==> config.mk <==
export PLATFORM = asap7
export DESIGN_NAME = bus_target_mem
export DESIGN_NICKNAME = d
export VERILOG_FILES = /design/src/rtl/bus_target_mem.sv
export SDC_FILE = /design/constraint.sdc
export NUM_CORES = 2
export LEC_CHECK = 0
export ABC_AREA = 0
export CAP_MARGIN = 20
export CORE_MARGIN = 0.5
export CORE_UTILIZATION = 50
export CORNER = BC
export CTS_BUF_LIST = BUFx8_ASAP7_75t_R
export DETAILED_ROUTE_END_ITERATION = 10
export DONT_BUFFER_PORTS = 1
export GPL_ROUTABILITY_DRIVEN = 0
export PLACE_DENSITY = 0.68
export SLEW_MARGIN = 20
export SYNTH_ARGS = -nofsm -noshare
export SYNTH_HDL_FRONTEND = slang
export SYNTH_SLANG_ARGS = --single-unit
export TNS_END_PERCENT = 30
==> constraint.sdc <==
# times in ps, capacitances in fF
create_clock -name clk -period 410 [get_ports clk]
set_input_delay 61.5 -clock clk [delete_from_list [all_inputs] [get_ports clk]]
set_output_delay 61.5 -clock clk [all_outputs]
set_load 0.5 [all_outputs]
==> src/rtl/bus_target_mem.sv <==
// ---------------------------------------------------------------------------
// bus_target_mem
//  Memory-backed target on the CPU-side request bus. The master asks for the
//  bus with req and gets gnt. While it holds gnt it issues start together with
//  mode/addr/data_in. The target inserts WAIT_CYC wait states and then answers
//  with one rdy pulse per beat. It serves single read (00), single write (01),
//  burst read (10, BURST_LEN beats) and reserved (11, one empty beat).
//
//  Optional feature: define BUS_TGT_ERR_EN to add the err port. err then
//  flags reserved-mode beats and burst beats whose address wrapped past
//  2**AW-1.
//
//  Ports
//   clk      in   bus clock, posedge
//   rst_n    in   asynchronous active-low reset
//   req      in   master requests the bus
//   start    in   transfer start, honoured only while gnt=1
//   mode     in   transfer type (see above)
//   addr     in   transfer address, sampled with start
//   data_in  in   write data, sampled with start
//   gnt      out  bus granted
//   rdy      out  one-cycle pulse per completed beat
//   data_out out  read data, valid when rdy && data_oe
//   data_oe  out  target drives data (read beats only)
//   err      out  error flag (BUS_TGT_ERR_EN only)
// ---------------------------------------------------------------------------
module bus_target_mem #(
   parameter int AW        = 8,
   parameter int DW        = 8,
   parameter int WAIT_CYC  = 2,
   parameter int BURST_LEN = 4
) (
   input  logic          clk,
   input  logic          rst_n,
   input  logic          req,
   input  logic          start,
   input  logic [1:0]    mode,
   input  logic [AW-1:0] addr,
   input  logic [DW-1:0] data_in,
   output logic          gnt,
   output logic          rdy,
   output logic [DW-1:0] data_out,
   output logic          data_oe
`ifdef BUS_TGT_ERR_EN
   ,output logic         err
`endif
);

   localparam logic [1:0] M_RD  = 2'b00;
   localparam logic [1:0] M_WR  = 2'b01;
   localparam logic [1:0] M_BRD = 2'b10;
   localparam logic [1:0] M_RSV = 2'b11;

   // Wait counter is loaded with WAIT_CYC-1 so WAIT lasts exactly WAIT_CYC cycles.
   localparam logic [3:0] WLOAD = (WAIT_CYC > 0) ? 4'(WAIT_CYC - 1) : 4'd0;
   localparam logic [4:0] BLAST = 5'(BURST_LEN - 1);

   typedef enum logic [1:0] {S_IDLE, S_GRANT, S_WAIT, S_RESP} state_t;

   state_t        state, state_nx;
   logic [AW-1:0] addr_lat;
   logic [1:0]    mode_lat;
   logic [DW-1:0] data_lat;
   logic [3:0]    wcnt;
   logic [4:0]    bcnt;
   logic          last_beat;
   logic          rd_beat;

   // Memory has no reset; contents survive rst_n.
   logic [DW-1:0] mem [0:(1<<AW)-1];

   assign last_beat = (mode_lat != M_BRD) || (bcnt == BLAST);

   // State register
   always_ff @(posedge clk or negedge rst_n) begin
      if (!rst_n) state <= S_IDLE;
      else        state <= state_nx;
   end

   // Next-state logic
   always_comb begin
      state_nx = state;
      case (state)
         S_IDLE:  if (req) state_nx = S_GRANT;
         S_GRANT: begin
            // start outranks a simultaneous req drop
            if (start)     state_nx = (WAIT_CYC > 0) ? S_WAIT : S_RESP;
            else if (!req) state_nx = S_IDLE;
         end
         S_WAIT:  if (wcnt == 4'd0) state_nx = S_RESP;
         S_RESP:  if (last_beat) state_nx = req ? S_GRANT : S_IDLE;
         default: state_nx = S_IDLE;
      endcase
   end

   // Output logic
   always_comb begin
      gnt      = (state == S_GRANT);
      rdy      = (state == S_RESP);
      rd_beat  = rdy && ((mode_lat == M_RD) || (mode_lat == M_BRD));
      data_oe  = rd_beat;
      data_out = rd_beat ? mem[addr_lat] : '0;
   end

   // Transfer datapath: latch on start, count wait states and burst beats
   always_ff @(posedge clk or negedge rst_n) begin
      if (!rst_n) begin
         addr_lat <= '0;
         mode_lat <= M_RD;
         data_lat <= '0;
         wcnt     <= '0;
         bcnt     <= '0;
      end else begin
         if (state == S_GRANT && start) begin
            addr_lat <= addr;
            mode_lat <= mode;
            data_lat <= data_in;
            wcnt     <= WLOAD;
            bcnt     <= '0;
         end else if (state == S_WAIT && wcnt != 4'd0) begin
            wcnt <= wcnt - 4'd1;
         end else if (state == S_RESP && !last_beat) begin
            addr_lat <= addr_lat + AW'(1);   // wraps mod 2**AW
            bcnt     <= bcnt + 5'd1;
         end
      end
   end

   // Write commits only on the rdy edge; an async reset before it drops the write.
   always_ff @(posedge clk) begin
      if (state == S_RESP && mode_lat == M_WR) mem[addr_lat] <= data_lat;
   end

`ifdef BUS_TGT_ERR_EN
   // Set once a burst has stepped past the top address; holds for the rest of the burst.
   logic wrapped;

   always_ff @(posedge clk or negedge rst_n) begin
      if (!rst_n) wrapped <= 1'b0;
      else if (state == S_GRANT && start) wrapped <= 1'b0;
      else if (state == S_RESP && !last_beat && addr_lat == '1) wrapped <= 1'b1;
   end

   assign err = rdy && ((mode_lat == M_RSV) || (mode_lat == M_BRD && wrapped));
`endif

endmodule

==> flow_summary.yaml <==
run_status:
  outcome: "complete, but fails checks"
  violations: "negative setup slack"
die:
  die_x_um: 55.1
  die_h_um: 55.1
  coreArea_mm2: 0.00292
  die_area_mm2: 0.00303
  start_util_pct: 50.2
  rows: 200
  io_pins: 33
detailed_routing:
  drtIter0Drc: 2974
  m4_length_mm: 4.87
  drt-total-wl_mm: 38.5
  ant_nets: 0
  vias: 106470
  avgViaCountPerCell: 9.00
  drc: 0
  wl_m3_mm: 19.0
  dr.pass1.iters: 5
  wl_per_cell_um: 3.25
  wl_m2_mm: 13.5
setup_path:
  path_max_fanout: 40
  cp.required_ps: 349
  cp_cell_sequence: "BUFx6f > BUFx16f > BUFx3 > BUFx3 > BUFx6f > NAND2x1 > OA211x2 > OA33x2 > AND4x1 > OA21x2 > OA21x2 > AO22x2"
  crit_arrival_ps: 413
  critPathMaxStageDelay_ps: 46
  cp_slowest_cell: "DFFASRHQNx1"
  cp-start-kind: "flop"
  endpoint_kind: "output pin"
  critical_path_class: "reg2out"
cells_and_area:
  diodes: 0
  final_nets: 11067
  multi_input_area_um2: 729
  fill_cells: 14059
  final_cells: 11832
  seq_area_um2: 608
  area_growth_pct: 5.01
  postLayoutCellArea_mm2: 0.00154
  drive_above_1_share_pct: 21.2
placed_design:
  hpwl_mm: 25.6
  dp.cells: 11237
  io_buffers: 0
  placed_area_mm2: 0.00145
  place_ws_ps: -6.41
sta:
  skew_ps: 7.67
  finalSetupViolCount: 8
  grt_setup_unrepaired: "yes"
  hold_violations: 0
  fin_crit_ps: 475
  final_max_slew_viol_count: 0
  timing.final.crit_share_pct: 116
  max_freq_mhz: 2110
  setup_tns_ps: -500
  slew_headroom_pct: 35.0
  setup_ws_ps: -64.8
  worst_slew_pin_slew_ps: 208
logic_synthesis:
  ys.flop_type: "DFFHQNx1"
  synthesis.area_mm2: 0.00146
  yosysSeqAreaShare_pct: 41.6
  yosysTopAreaCellShare_pct: 40.8
  ys_ff_latch: 2077
  yosysMostFrequentCell: "AND3x1"
  syn_inst: 11249
  syn_area_per_cell_um2: 0.130
  yosys_warnings: 1
  synth.area.top_cells: "DFFHQNx1 41%, AOI21x1 16%, AND3x1 12%"
  synthTopCellsByCount: "2079 x AND3x1, 2065 x AOI21x1, 2048 x DFFHQNx1, 1301 x NAND2x1, 972 x BUFx2"
  synth_largest_area_cell: "DFFHQNx1"
  synthArstFlopShare_pct: 1.40
  synth_cell_types: 32
power:
  power.total_mw: 26.8
  leakagePower_nw: 1070
  peakVddDrop_uv: 7050
  power.density_mw_per_mm2: 17400
grt:
  grtUsageTotal_pct: 14.6
  grt_pass1_vias: 92762
  grt_max_degree: 78
  grt_pass1_wl_mm: 56.0
  gr-total-overflow: 0
clock_network:
  htree_levels: 4
  insertion_delay_ps: 100
  cts_buffers: 236
  path_clk_slew_ps: 13
  root_buffer: "BUFx8"
  cts_sinks: 2077
  cts_tree: "built"
  clk_path_buf_depth: 4
job:
  max_cap_violations: 0
worst_hold_path:
  holdCritPathClass: "in2reg"
[kinds of logic (layout without fill, tap and decap cells)]
family | count (synthesis) | count (layout) | synth area share (%)
AND/OR/NAND/NOR | 3627 | 3627 | 21.8
AO/OA/AOI/OAI | 3438 | 3438 | 27.7
buffers and inverters | 2098 | 2051 | 8.83
flip-flops | 2077 | 2077 | 41.6
XOR/XNOR | 8 | 8 | 0.0887
other | 1 | 29 | 0.00299
[power breakdown]
group          switching [mW]  internal (mW)
combinational            6.84           4.78
clock                    2.86           3.53
sequential              0.448           8.30
[layout make-up]
cell class | count | share of cell area [%]
Tap cell | 602 | 1.14
Timing Repair inverter | 2 | 0.0114
Inverter | 970 | 2.78
Multi-Input combinational cell | 7073 | 47.4
Clock buffer | 316 | 3.60
Sequential cell | 2077 | 39.6
Tie cell | 29 | 0.0826
Timing Repair Buffer | 656 | 4.97
Clock inverter | 107 | 0.387
[placed cells by master (no fill, tap or decap), drive strengths merged]
master	n
AND2	31
AND3	2079
AND4	36
AO21	90
AO22	8
AO221	17
AO33	8
AOI21	2065
BUF	972
CKINVDC	2
DFFASRHQN	29
DFFHQN	2048
INV	1077
NAND2	1301
NOR2	20
OA21	35
OA211	963
OA33	192
OAI21	60
OR2	78
OR3	18
OR4	64
TIEHI	29
XNOR2	5
XOR2	3
[path summary, 6_finish.rpt]
path                             startpoint          end  slack (ps)  cells after the start
worst max-delay path            addr_lat[1]  data_out[4]         -65                     12
worst min-delay path                addr[3]  addr_lat[3]          20                      5
worst max register to register  addr_lat[4]   mem[85][4]          38                      6
worst min register to register  mem[183][4]  mem[183][4]          35                      1
max in group asynchronous             rst_n  data_lat[6]         349                      5
min in group asynchronous             rst_n      bcnt[2]          29                      5
[worst max-delay path: cells and delay by family, from the launching register on]
family | cells | cell delay (ps)
flops | 1 | 46
simple gates | 2 | 43
buf+inv | 5 | 91
compound gates | 5 | 100
[flip-flops by register name (all words and copies together), names as in the netlist]
signal    count
addr_lat      8
bcnt          5
data_lat      8
mem        2048
mode_lat      2
state         2
wcnt          4
[metal layers]
| layer | up-vias | GRT usage [%] | share of wire, % |
|---|---|---|---|
| M5 | 8 | 2.95 | 2.8 |
| M7 | - | 0 | 0 |
| M4 | 688 | 3.86 | 13 |
| M2 | 59298 | 34.6 | 35 |
| M1 | 38732 | - | - |
| M3 | 7744 | 30.0 | 49 |
| M6 | 0 | 0 | 0.029 |
[through the flow]
step	hold WS, ps	util, %
after global routing	10.1	52.7
after CTS	1.86	52.5
after detailed placement	35.3	49.7
after floorplan	34.0	-
after global placement	34.8	49.7
final	20.3	52.7
[timing repair]
item                       in CTS  in global routing
cloned                         26                 13
pin swaps                      31                 28
hold buffers                   95                  0
hold endpoints to repair       57                  0
resized for setup             169                 43
setup endpoints to repair       8                  8
setup buffers                  30                  9
Power figures use the tool's default switching activity.
